**config.mk**
```make
export PLATFORM = ihp-sg13g2
export DESIGN_NAME = data_mem_router
export DESIGN_NICKNAME = d
export VERILOG_FILES = /design/src/rtl/data_mem_router.sv
export SDC_FILE = /design/constraint.sdc
export NUM_CORES = 1
export LEC_CHECK = 0
export BUFFER_PORTS_ARGS = -buffer_cell sg13g2_buf_2
export CAP_MARGIN = 20
export CORE_ASPECT_RATIO = 1.25
export CORE_UTILIZATION = 40
export CTS_CLUSTER_DIAMETER = 150
export DETAILED_ROUTE_END_ITERATION = 8
export PLACE_DENSITY = 0.88
export SYNTH_ARGS = -nofsm -noshare
export SYNTH_HDL_FRONTEND = slang
export SYNTH_SLANG_ARGS = --single-unit
```
**constraint.sdc**
```tcl
create_clock -name CLK -period 2.25 [get_ports CLK]
set_clock_uncertainty 0.05 [all_clocks]
set_input_delay 0.45 -clock CLK [delete_from_list [all_inputs] [get_ports CLK]]
set_output_delay 0.45 -clock CLK [all_outputs]
set_load 0.1 [all_outputs]
```
**src/rtl/data_mem_router.sv**
```systemverilog
// CPU load/store router to NUM_REGIONS region RAMs: lane enables, realigned and extended read data.
// Optional build macro MMIO_LED_EN turns the top region into an LED/button MMIO block.
module data_mem_router #(
  parameter int ADDR_W      = 32,
  parameter int DATA_W      = 32,
  parameter int SEL_LSB     = 16,
  parameter int NUM_REGIONS = 8,
  parameter int RAM_LAT     = 1,
  parameter int LED_W       = 8,
  parameter int BTN_W       = 4
) (
  input  logic                          CLK,
  input  logic                          RST,
  input  logic                          req_i,
  input  logic                          wren_i,
  input  logic [ADDR_W-1:0]             address_i,
  input  logic [DATA_W-1:0]             data_i,
  input  logic [1:0]                    byte_mode_i,
  input  logic                          signed_i,
  output logic [DATA_W-1:0]             data_o,
  output logic                          rvalid_o,
  output logic                          err_o,
  output logic [SEL_LSB-3:0]            reg_addr_o,
  output logic [DATA_W-1:0]             reg_wdata_o,
  output logic [DATA_W/8-1:0]           reg_be_o,
  output logic [NUM_REGIONS-1:0]        reg_we_o,
  input  logic [NUM_REGIONS*DATA_W-1:0] reg_rdata_i,
  output logic [LED_W-1:0]              leds_o,
  input  logic [BTN_W-1:0]              btn_i
);

  localparam int SEL_W = $clog2(NUM_REGIONS);
  localparam int LANES = DATA_W / 8;
  localparam logic [1:0] M_BYTE = 2'b00;
  localparam logic [1:0] M_HALF = 2'b01;
  localparam logic [1:0] M_WORD = 2'b10;

  typedef struct packed {
    logic             vld;
    logic [SEL_W-1:0] sel;
    logic [1:0]       off;
    logic [1:0]       mode;
    logic             sgn;
    logic             err;
`ifdef MMIO_LED_EN
    logic [1:0]       mmio;
`endif
  } pipe_t;

  logic [SEL_W-1:0] sel;
  logic [1:0]       off;
  logic             mis;
  logic [DATA_W-1:0] wdata;
  logic [LANES-1:0]  be;
  logic [NUM_REGIONS-1:0] we;
  logic              err_d, err_q;
  pipe_t             pipe_d;
  pipe_t             pipe_q [RAM_LAT];
  pipe_t             ex;
  logic [DATA_W-1:0] raw, sh, ext;
  logic              unused_addr;

  assign sel = address_i[SEL_LSB +: SEL_W];
  assign off = address_i[1:0];
  assign unused_addr = ^address_i[ADDR_W-1:SEL_LSB+SEL_W];

  always_comb begin
    mis = (byte_mode_i == 2'b11) |
          ((byte_mode_i == M_HALF) & off[0]) |
          ((byte_mode_i == M_WORD) & (off != 2'b00));
  end

  always_comb begin
    wdata = data_i;
    be    = '0;
    case (byte_mode_i)
      M_BYTE: begin
        wdata = {LANES{data_i[7:0]}};
        be    = LANES'(1) << off;
      end
      M_HALF: begin
        wdata = {(LANES/2){data_i[15:0]}};
        be    = LANES'(3) << off;
      end
      M_WORD:  be = '1;
      default: be = '0;
    endcase
  end

  always_comb begin
    we = '0;
    if (req_i & wren_i & ~mis & ~RST) we[sel] = 1'b1;
`ifdef MMIO_LED_EN
    we[NUM_REGIONS-1] = 1'b0;
`endif
  end

  assign reg_we_o    = we;
  assign reg_be_o    = RST ? '0 : be;
  assign reg_wdata_o = RST ? '0 : wdata;
  assign reg_addr_o  = RST ? '0 : address_i[SEL_LSB-1:2];

  assign err_d = req_i & mis;

  always_comb begin
    pipe_d      = '0;
    pipe_d.vld  = req_i & ~wren_i;
    pipe_d.sel  = sel;
    pipe_d.off  = off;
    pipe_d.mode = byte_mode_i;
    pipe_d.sgn  = signed_i;
    pipe_d.err  = mis;
`ifdef MMIO_LED_EN
    if (address_i[SEL_LSB-1:2] == '0)      pipe_d.mmio = 2'd0;
    else if (address_i[SEL_LSB-1:2] == 1)  pipe_d.mmio = 2'd1;
    else                                   pipe_d.mmio = 2'd2;
`endif
  end

  // Stores never enter the pipe, so loads around them keep their slots.
  always_ff @(posedge CLK) begin
    if (RST) begin
      for (int i = 0; i < RAM_LAT; i++) pipe_q[i] <= '0;
      err_q <= 1'b0;
    end else begin
      pipe_q[0] <= pipe_d;
      for (int i = 1; i < RAM_LAT; i++) pipe_q[i] <= pipe_q[i-1];
      err_q <= err_d;
    end
  end

  assign ex = pipe_q[RAM_LAT-1];

`ifdef MMIO_LED_EN
  logic [LED_W-1:0]  leds_d, leds_q;
  logic [BTN_W-1:0]  btn_meta_q, btn_sync_q;
  logic [DATA_W-1:0] mmio_rdata;
  logic              led_wr;

  assign led_wr = req_i & wren_i & ~mis & (sel == SEL_W'(NUM_REGIONS-1)) &
                  (address_i[SEL_LSB-1:2] == '0) & be[0];
  assign leds_d = led_wr ? wdata[LED_W-1:0] : leds_q;

  always_ff @(posedge CLK) begin
    if (RST) begin
      leds_q     <= '0;
      btn_meta_q <= '0;
      btn_sync_q <= '0;
    end else begin
      leds_q     <= leds_d;
      btn_meta_q <= btn_i;
      btn_sync_q <= btn_meta_q;
    end
  end

  always_comb begin
    case (ex.mmio)
      2'd0:    mmio_rdata = DATA_W'(leds_q);
      2'd1:    mmio_rdata = DATA_W'(btn_sync_q);
      default: mmio_rdata = '0;
    endcase
  end

  assign leds_o = leds_q;
`else
  logic unused_btn;
  assign unused_btn = ^btn_i;
  assign leds_o     = '0;
`endif

  always_comb begin
    raw = reg_rdata_i[ex.sel*DATA_W +: DATA_W];
`ifdef MMIO_LED_EN
    if (ex.sel == SEL_W'(NUM_REGIONS-1)) raw = mmio_rdata;
`endif
    sh = raw >> {ex.off, 3'b000};
    case (ex.mode)
      M_BYTE:  ext = {{(DATA_W-8){ex.sgn & sh[7]}}, sh[7:0]};
      M_HALF:  ext = {{(DATA_W-16){ex.sgn & sh[15]}}, sh[15:0]};
      M_WORD:  ext = sh;
      default: ext = '0;
    endcase
    if (ex.err) ext = '0;
  end

  // Gating by RST keeps an in-flight load from surfacing in the first reset cycle.
  assign rvalid_o = ex.vld & ~RST;
  assign data_o   = rvalid_o ? ext : '0;
  assign err_o    = err_q & ~RST;

endmodule
```
# [Word level (Yosys, flattened, before mapping)]
# Memories as Yosys holds them, arrays and structs flattened.
# Index checks and enable logic that the tools add are counted.
[classes] shifts=4 n_bitwise=16 n_lt_le_gt_ge=2 n_eq_ne=5 n_mux=16 n_reduce_logical=5
[op_table] op="256-bit by 9-bit variable part select with 32-bit output" n=1
[op_table] op="32-bit two-way mux" n=3
[op_table] op="32-bit one-hot mux with 3 select lines" n=1
[op_table] op="32-bit one-hot mux with 2 select lines" n=1
[op_table] op="32-bit by 5-bit >> shifter with 32-bit output" n=1
[op_table] op="14-bit two-way mux" n=1
[op_table] op="4-bit one-hot mux with 3 select lines" n=1
[op_table] op="1-bit bitwise AND" n=11
[op_table] op="10-bit two-way mux" n=1
[op_table] op="10-bit OR reduction" n=1
[op_table] op="8-bit two-way mux" n=1
[op_table] op="2-bit equality test (second input constant)" n=3
[op_table] op="1-bit two-way mux" n=5
[op_table] op="2-bit by 1-bit equality test with 1-bit output (second input constant)" n=2
[op_table] op="2-bit logical NOT" n=2
[op_table] op="3-bit by 4-bit < comparator with 1-bit output (second input constant)" n=1
[op_table] op="4-bit two-way mux" n=1
[op_table] op="1-bit by 2-bit << shifter with 4-bit output (first input constant)" n=1
[op_table] op="2-bit by 2-bit << shifter with 4-bit output (first input constant)" n=1
[op_table] op="1-bit demux with 3-bit select" n=1
[op_table] op="3-bit by 1-bit >= comparator with 1-bit output (second input constant)" n=1
[op_table] op="1-bit inverter" n=3
[op_table] op="1-bit bitwise OR" n=2
[op_table] op="2-bit nonzero test" n=1
[op_table] op="1-bit logical AND" n=1
[word_totals] in_bits=331 word_cells=50 mem_bits_rw=10 regBits=1 out_inout_bits=100 memories=1
[mem_list] memory="pipe_q" words=1 word_bits=10 read_ports=1 rd_clocked_by_memory_dff=0 wr=1 line_no="58" rtl="pipe_t pipe_q [RAM_LAT];"

# [Longest topological paths before layout]
# Gate-level depths: netlist (run 1).
[logic_depth] word_depth=8 mapped_depth=9 ltp_nobuf=6

# [Worst setup path after synthesis (run 1)]
# Ideal clock, no wire load.
[synth_path] path_type="input to output" from="in RST" to="out data_o[30]" path_stages=6 t_arrival_ns=2.343 setup_slack_ns=-0.593 path_buffers=3 required_time_ns=1.750 cell_sequence="buf_1 -> nor2b_1 -> nand2b_1 -> buf_1 -> buf_1 -> a21oi_1"
[synth_between] elab_chain_len=3
[synth_lines] item="start, declared" line_no="13" rtl="input logic RST,"
[synth_lines] item="1-bit inverter" line_no="187" rtl="assign rvalid_o = ex.vld & ~RST;"
[synth_lines] item="1-bit bitwise AND" line_no="187"
[synth_lines] item="via rvalid_o" line_no="21" rtl="output logic rvalid_o,"
[synth_lines] item="32-bit two-way mux" line_no="188" rtl="assign data_o = rvalid_o ? ext : '0;"
[synth_lines] item="end, declared" line_no="20" rtl="output logic [DATA_W-1:0] data_o,"
# The timed path passes the listed nets, and every way through them passes these cells.

# [Worst setup path after layout (run 1)]
[layout_path] from="mem pipe_q[0][8] (netlist bit)" to="out data_o[0]"
[layout_between] elab_chain_len=6
[layout_lines] item="start, declared" line_no="58"
[layout_lines] item="memory 1 x 10 bit"
[layout_lines] item="256-bit by 9-bit variable part select with 32-bit output" line_no="172" rtl="raw = reg_rdata_i[ex.sel*DATA_W +: DATA_W];"
[layout_lines] item="32-bit by 5-bit >> shifter with 32-bit output" line_no="176" rtl="sh = raw >> {ex.off, 3'b000};"
[layout_lines] item="32-bit one-hot mux with 3 select lines" line_no="177" rtl="case (ex.mode)"
[layout_lines] item="32-bit two-way mux" line_no="183" rtl="if (ex.err) ext = '0;"
[layout_lines] item="32-bit two-way mux" line_no="188"
# No other way between the ends.

==> run_results.csv, run 1 <==
group,metric,value,unit
pwr,cellLeakagePower,0.430,uW
floorplanning,die_w,151,um
final_layout,fin_area,11900,um2
floorplanning,die_h,180,um
yosys,synth-seq-cells,11,
routing,viasPerCell,6.28,
placed_design,place_ws,0.0129,ns
yosys,synth.top_cell.area_share,38.4,%
routing,drt_drc_violations_left,0,
clock_tree,holdBufCountCts,0,
floorplanning,fp-row-count,38,
final_layout,nNetsFinal,1201,
setup_path,crit_path_start_kind,"flip-flop",
grt,grt_max_degree,9,
grt,grt_overflow,0,
setup_path,crit_path_max_fanout,8,
yosys,yosysMostFrequentCell,"mux4_1",
timing,finalMaxSlewViolations,0,
clock_tree,cts_inserted_buffers,3,
floorplanning,die-area,27200,um2
grt,grt_pass1_wl,45400,um
yosys,syn_area_per_cell,15.6,um2
yosys,ys_seq_area_share,7.98,%
setup_path,worstPathArrival,1.72,ns
grt,antenna_found_initial,0,
final_layout,num-fill-cells,734,
placed_design,gp_congestion,0.668,
timing,worst_slack,0.0348,ns
yosys,synth_area_leaders,"mux4_1 38%, mux2_1 10%, dfrbpq_1 8.0%",
timing,setup_viol_count_final,0,
final_layout,antenna_cells,0,
clock_tree,cts_root_buf,"buf_8",
yosys,yosysTopAreaCell,"mux4_1",
pwr,peakVddDrop,0.00369,V
yosys,synth-main-ff-cell,"dfrbpq_1",
routing,dr.pass1.iters,5,
worst_hold_path,min_path_type,"input pin to flip-flop",
yosys,yosysWarnings,1,
floorplanning,tapCellCount,0,
setup_path,worstPathRequired,1.75,ns
setup_path,worst-setup-path-type,"flip-flop to output port",
timing,drv_fanout,0,
grt,gr-usage-all-layers,15.5,%
job,cap_violations,0,
placed_design,placed_area,11800,um2
timing,tightest_slew,0.347,ns
run_status,status,"finished clean",
placed_design,portBuffers,405,
setup_path,cp-end-kind,"output port",
yosys,syn_inst,433,
final_layout,syn_to_final_growth,76.9,%
routing,vias,5461,
timing,relSlewSlack,86.1,%
clock_tree,cts_buffer_depth,2,
timing,setup-tns-final,0,ns
floorplanning,initial_core_util,40.6,%
pwr,power_density,119,nW/um2
routing,postRouteWirelength,33400,um
timing,finalHoldViolCount,0,
yosys,synth.cell_area,6750,um2
clock_tree,cts_tree,"built",
clock_tree,cts-htree-levels,1,
clock_tree,clk_pin_slew,0.02,ns
timing,min_period_over_period,98.5,%
routing,ant_nets,0,
clock_tree,cts_sinks,11,
routing,drt_iter0_drc,572,
yosys,synth_common_cells,"68 x mux4_1, 53 x nand2_1, 51 x a21oi_1",
final_layout,layout-drive-gt1-share,54.0,%
placed_design,hpwl,30200,um
yosys,netlist-cell-type-count,30,
routing,routedWlPerCell,38.4,um
timing,whs,0.403,ns
floorplanning,boundaryPins,431,
timing,min_period,2.22,ns
floorplanning,core-area,16600,um2
timing,fmax,451,MHz
grt,grt_pass1_vias,5220,
[registers in the layout, summed over array words and instances (netlist names)]
signal and flops:
err_q 1, pipe_q 10
[layout make-up]
type,instances,area (um2),share of cell area (%)
Multi-Input combinational cell,356,5690,47.7
Tie cell,19,138,1.16
Inverter,7,38.1,0.319
Timing Repair Buffer,472,5450,45.7
Clock inverter,1,5.44,0.0456
Clock buffer,3,70.8,0.593
Sequential cell,11,543,4.54
[kinds of logic after synthesis]
group,Yosys count,share of synthesized area (%)
xor+xnor,1,0.215
compound gates,91,14.0
buf+inv,64,8.95
flops,11,7.98
simple gates,157,19.7
mux,107,48.9
other cells,2,0.215
[per-layer routing]
| layer | vias to the layer above | routed length, um | GRT usage [%] |
|---|---|---|---|
| Metal5 | - | 0 | 0 |
| Metal4 | 2 | 2860 | 0.948 |
| Metal3 | 367 | 13400 | 22.0 |
| Metal2 | 2543 | 17100 | 40.8 |
| Metal1 | 2549 | - | - |
[per-stage QoR]
| step | instances | utilization [%] | power [uW] |
|---|---|---|---|
| finish | 869 | 71.8 | 1430 |
| global route | 869 | 71.8 | 1480 |
| CTS | 867 | 71.4 | 1410 |
| detailed placement | 862 | 70.8 | 1260 |
| global placement | 862 | 70.8 | 1230 |
| floorplan | 450 | - | 913 |
[path summary, 6_finish.rpt]
kind / start / to / depth (start not counted)
worst max-delay path: pipe_q[0][8]$_SDFF_PP0_ / data_o[0] / 8
worst min-delay path: wren_i / pipe_q[0][9]$_SDFF_PP0_ / 2
[cells in the final DEF (no fill, tap or decap), drive strengths merged, types with 2 or more instances in the layout]
cell type  instances
nand2             53
a21oi             62
a21o               9
or3                2
inv                8
mux2              39
nand4              2
dfrbpq            11
and2              10
nand2b            23
o21ai              4
nor2              17
tiehi             11
and3               4
tielo              8
nor2b             34
mux4              68
buf              475
a22oi             16
nand3              3
nor3               6
[what timing repair did]
action                                  4_1_cts  5_1_grt
setup buffers                                 1        2
resized for setup                             5       13
pin swaps                                     1        1
endpoints found under the setup margin       25       27
[power breakdown]
part / total (uW) / internal (uW) / switching (uW)
logic: 998 / 459 / 538
clock network: 146 / 99.4 / 46.0
registers: 283 / 276 / 7.73
[worst max-delay path, cell delays in order, from the launching register on]
cell and delay (ns):
dfrbpq_2 0.24, buf_8 0.11, buf_2 0.12, buf_4 0.16
mux4_1 0.29, mux2_1 0.22, mux4_1 0.22, and2_2 0.13
buf_16 0.10
(Power assumes the default switching activity.)
==> inputs of run 2 (changes only) <==
Settings changed: CORE_MARGIN from default to 20, CORE_UTILIZATION 40 to 41, CTS_BUF_LIST from default to sg13g2_buf_8, PLACE_DENSITY 0.88 to 0.9.
==> run 2 against run 1 <==
Against the previous run:
- clock-buffer cell count stayed put
- maximum frequency grew 2.2%
- wire length grew 4.6%
- first-iteration DRC count shrank 23%
- via count decreased by 0.77%
- sequential share of layout area is 0.082 points lower
- total power grew 1.2%
- worst hold slack lost 0.0057 ns
==> run_results.csv, run 2 (synthesis results as in run 1) <==
group,metric,value,unit
floorplanning,boundaryPins,431,
timing,min_period_over_period,96.3,%
placed_design,gp_congestion,0.684,
grt,grt_pass1_wl,47000,um
placed_design,placed_area,12000,um2
setup_path,slowest_delay,0.20,ns
clock_tree,clk_pin_slew,0.03,ns
timing,min_period,2.17,ns
routing,viasPerCell,6.26,
worst_hold_path,min_path_type,"input pin to flip-flop",
clock_tree,cts_sinks,11,
final_layout,layout-drive-gt1-share,54.8,%
final_layout,reg_top3,"pipe_q (10), err_q (1)",
worst_hold_path,hold_depth,2,
floorplanning,die_w,155,um
timing,finalHoldViolCount,0,
routing,routedWlPerCell,40.3,um
timing,finalMaxSlewViolations,0,
routing,vias,5419,
setup_path,worst-setup-path-type,"input pin to output port",
final_layout,final_common_cell,"buf_2",
setup_path,crit_path_start_kind,"input pin",
setup_path,crit_path_max_fanout,6,
timing,tightest_slew,0.394,ns
final_layout,num-fill-cells,639,
clock_tree,cts_buffer_depth,2,
timing,setup_viol_count_final,0,
clock_tree,cts_root_buf,"buf_8",
floorplanning,core-area,16000,um2
final_layout,fin_util,75.8,%
pwr,cellLeakagePower,0.394,uW
floorplanning,die_h,183,um
final_layout,fin_area,12100,um2
placed_design,portBuffers,405,
pwr,peakVddDrop,0.00192,V
final_layout,regMostFlops,"pipe_q",
floorplanning,fp-row-count,37,
floorplanning,tapCellCount,0,
run_status,status,"finished clean",
final_layout,layout_common_cells,"382 x buf_2, 68 x mux4_1, 52 x nand2_1, 39 x mux2_1, 37 x a21oi_1",
floorplanning,initial_core_util,42.2,%
clock_tree,cts_inserted_buffers,3,
grt,grt_max_degree,9,
grt,gr-usage-all-layers,15.8,%
routing,postRouteWirelength,34900,um
setup_path,worstPathArrival,1.67,ns
grt,grt_overflow,0,
final_layout,syn_to_final_growth,79.5,%
timing,fmax,461,MHz
worst_hold_path,hold-path-endpoint,"pipe_q[0][9]$_SDFF_PP0_",
routing,ant_nets,0,
clock_tree,holdBufCountCts,0,
placed_design,hpwl,31600,um
setup_path,cp-end-kind,"output port",
grt,antenna_found_initial,0,
setup_path,worstPathCellList,"buf_2, mux4_1, mux2_1, a22oi_1, nand3_1, a21oi_2, buf_8, buf_8, a21oi_2, buf_16",
routing,dr.pass1.iters,4,
clock_tree,cts_tree,"built",
setup_path,setup.worst_path.start,"reg_rdata_i[215]",
timing,relSlewSlack,84.3,%
routing,drt_iter0_drc,442,
job,cap_violations,0,
pwr,power_density,119,nW/um2
placed_design,placedCellCount,859,
final_layout,largest_reg_flops,10,
final_layout,antenna_cells,0,
final_layout,layoutNonFillerInstCount,865,
worst_hold_path,hold_start,"wren_i",
setup_path,worstPathRequired,1.75,ns
pwr,power,1440,uW
floorplanning,die-area,28400,um2
routing,drt_drc_violations_left,0,
setup_path,critPathSlowestCell,"mux4_1",
clock_tree,cts-htree-levels,1,
grt,grt_pass1_vias,5283,
final_layout,nNetsFinal,1197,
timing,drv_fanout,0,
[run 2: metal layers]
| metal | vias up | routed length (um) | track usage [%] | share of wire (%) |
|---|---|---|---|---|
| Metal4 | 2 | 2910 | 2.41 | 8.3 |
| Metal2 | 2516 | 18000 | 41.4 | 52 |
| Metal5 | - | 7 | 0 | 0.020 |
| Metal3 | 359 | 14000 | 22.0 | 40 |
| Metal1 | 2542 | - | - | - |
[run 2: worst max-delay path by stage]
stage and endpoint:
3_3_place_gp data_o[27], 4_1_cts data_o[20], 3_5_place_dp data_o[29], 6_report data_o[29]
5_1_grt data_o[29], 2_1_floorplan reg_we_o[1]
[run 2: area by class of cell]
class                   instances  area, um2  area share, %
tie cells                      19        138           1.14
multi-input cells             356       5690           47.0
clock buffers                   3       70.8          0.584
inverters                       7       38.1          0.314
clock inverters                 1       5.44         0.0449
flip-flops and latches         11        541           4.46
repair buffers                468       5630           46.5
[run 2: stage by stage]
| step | hold slack (ns) | TNS, ns | worst slack (ns) |
|---|---|---|---|
| after floorplan | 0.456 | -1.02 | -0.255 |
| after global placement | 0.530 | 0 | 0.0866 |
| after detailed placement | 0.531 | -0.00595 | -0.00595 |
| after CTS | 0.395 | 0 | 0.00286 |
| after global routing | 0.398 | -0.00182 | -0.00166 |
| final | 0.398 | 0 | 0.0828 |
[run 2: worst max-delay path, delay by kind of cell]
family | cells | cell delay [ns]
AO/OA/AOI/OAI | 3 | 0.32
buffers and inverters | 4 | 0.36
multiplexers | 2 | 0.36
AND/OR/NAND/NOR | 1 | 0.17
[run 2: what timing repair did]
item,in CTS,in global routing
gates cloned,0,0
pin swaps,0,1
setup endpoints to repair,7,25
setup buffers,0,2
resized for setup,2,8
[run 2: where the power goes]
group	total (uW)	switching [uW]	internal, uW
combinational	1010	544	468
sequential	282	7.27	275
clock	149	49.0	99.5
total	1440	600	843
==> inputs of run 3 (changes only) <==
Clock period 2.25 ns to 2.3 ns, I/O delays scaled along.
==> run 3 against run 2 <==
Against the previous run:
- first-iteration DRC count up 8.1%
- global-route usage down 0.12 points
- sequential share of layout area up 0.070 points
- worst hold slack better by 0.0082 ns
- via count up 0.63%
- total power down 3.0%
- largest cell class unchanged
- cell count up 0.12%
- critical endpoint is now data_o[11]
- die area unchanged
- final area down 1.5%
- largest power group unchanged
- clock-buffer cell count unchanged
- worst setup slack worse by 0.019 ns
==> run_results.csv, run 3 (synthesis results as in run 1) <==
group,metric,value,unit
floorplanning,die_w,155,um
pwr,peakVddDrop,0.00112,V
grt,grt_pass1_wl,47000,um
timing,tightest_slew,0.386,ns
run_status,status,"finished clean",
timing,finalHoldViolCount,0,
timing,setup_viol_count_final,0,
routing,viasPerCell,6.30,
pwr,swShare,41.7,%
setup_path,worstPathCellList,"buf_4, mux4_1, mux2_1, a22oi_1, nand3_1, nand2_1, a21oi_2, buf_16",
setup_path,worst-setup-path-type,"flip-flop to output port",
setup_path,critPathSlowestCell,"nand2_1",
floorplanning,core-area,16000,um2
final_layout,antenna_cells,0,
final_layout,nNetsFinal,1198,
setup_path,crit_path_start_kind,"flip-flop",
floorplanning,initial_core_util,42.2,%
pwr,cellLeakagePower,0.400,uW
placed_design,gp_congestion,0.667,
grt,grt_max_degree,9,
routing,top_layer_used,"Metal4",
timing,fmax,447,MHz
final_layout,layout_common_cells,"381 x buf_2, 68 x mux4_1, 53 x nand2_1, 44 x buf_1, 39 x mux2_1",
floorplanning,boundaryPins,431,
setup_path,cp-end-kind,"output port",
floorplanning,die_h,183,um
final_layout,final_common_cell,"buf_2",
clock_tree,cts-htree-levels,1,
routing,dr_wl_metal3,14200,um
placed_design,placedCellCount,858,
clock_tree,cts_root_buf,"buf_8",
final_layout,fin_util,74.7,%
routing,ant_nets,0,
timing,finalMaxSlewViolations,0,
final_layout,layout-drive-gt1-share,52.5,%
final_layout,largest_reg_flops,10,
final_layout,syn_to_final_growth,76.7,%
pwr,p_seq_share,19.7,%
floorplanning,fp-row-count,37,
clock_tree,cts_inserted_buffers,3,
final_layout,regMostFlops,"pipe_q",
timing,min_period,2.24,ns
placed_design,hpwl,31400,um
routing,metal4_length,3040,um
grt,antenna_found_initial,0,
placed_design,placed_area,11800,um2
timing,relSlewSlack,84.6,%
final_layout,num-fill-cells,647,
timing,drv_fanout,0,
pwr,combPwrFrac,70.1,%
timing,min_period_over_period,97.2,%
routing,drt_drc_violations_left,0,
pwr,p_clk_share,10.2,%
worst_hold_path,min_path_type,"input pin to flip-flop",
floorplanning,tapCellCount,0,
placed_design,portBuffers,405,
job,cap_violations,0,
floorplanning,die-area,28400,um2
setup_path,slowest_delay,0.27,ns
pwr,power_switching,584,uW
timing,rsz0062_at_grt,"true",
routing,vias,5453,
setup_path,worstPathRequired,1.79,ns
final_layout,fin_area,11900,um2
setup_path,crit_path_max_fanout,8,
final_layout,layoutNonFillerInstCount,866,
clock_tree,cts_sinks,11,
grt,grt_pass1_vias,5291,
routing,drt-metal2-wl,17300,um
clock_tree,clk_pin_slew,0.03,ns
grt,gr-usage-all-layers,15.7,%
clock_tree,cts_buffer_depth,2,
grt,grt_overflow,0,
routing,postRouteWirelength,34500,um
clock_tree,cts_tree,"built",
final_layout,reg_top3,"pipe_q (10), err_q (1)",
pwr,intPower,815,uW
routing,routedWlPerCell,39.9,um
routing,drt_iter0_drc,478,
clock_tree,holdBufCountCts,0,
pwr,power_density,117,nW/um2
routing,dr.pass1.iters,4,
timing,whs,0.406,ns
setup_path,worstPathArrival,1.73,ns
## run 3: per-stage QoR
| stage | worst slack (ns) | setup TNS [ns] | power (uW) |
|---|---|---|---|
| after global routing | -0.0208 | -0.135 | 1440 |
| after global placement | 0.138 | 0 | 1200 |
| after CTS | 0.0138 | 0 | 1380 |
| after detailed placement | 0.0923 | 0 | 1240 |
| after floorplan | -0.225 | -0.900 | 893 |
| final | 0.0640 | 0 | 1400 |
## run 3: repair_timing
item	in CTS	in global routing
setup endpoints to repair	23	26
resized for setup	2	2
cloned	0	0
pin swaps	1	2
hold endpoints to repair	0	0
setup buffers	1	3
## run 3: layer usage
metal	global-route usage (%)	vias to the layer above
Metal2	40.9	2537
Metal5	0	-
Metal4	1.95	0
Metal1	-	2538
Metal3	22.4	378
## run 3: final cells by class
class / count / area [um2] / area share (%)
inverters: 7 / 38.1 / 0.319
flip-flops and latches: 11 / 541 / 4.53
multi-input cells: 356 / 5670 / 47.5
clock inverters: 1 / 5.44 / 0.0456
repair buffers: 469 / 5460 / 45.8
tie cells: 19 / 138 / 1.16
clock buffers: 3 / 70.8 / 0.593
## run 3: path summary, 6_finish.rpt
path                               startpoint                       to  depth (start not counted)
worst max-delay path  pipe_q[0][8]$_SDFF_PP0_               data_o[11]                          8
worst min-delay path                   wren_i  pipe_q[0][9]$_SDFF_PP0_                          2
## run 3: critical path: cells and delay by family (launching register included)
family / cells / cell delay [ns]
DFF: 1 / 0.23
muxes: 2 / 0.40
buffers and inverters: 2 / 0.27
and+or+nand+nor: 2 / 0.43
AOI/OAI and AO/OA: 2 / 0.25
## run 3: power groups by stage
stage | logic (uW) | clock network, uW | registers (uW)
5_1_grt | 1020 | 149 | 277
6_report | 981 | 142 | 276
2_1_floorplan | 620 | 0 | 273
3_5_place_dp | 961 | 0 | 277
4_1_cts | 965 | 144 | 276
3_3_place_gp | 925 | 0 | 277
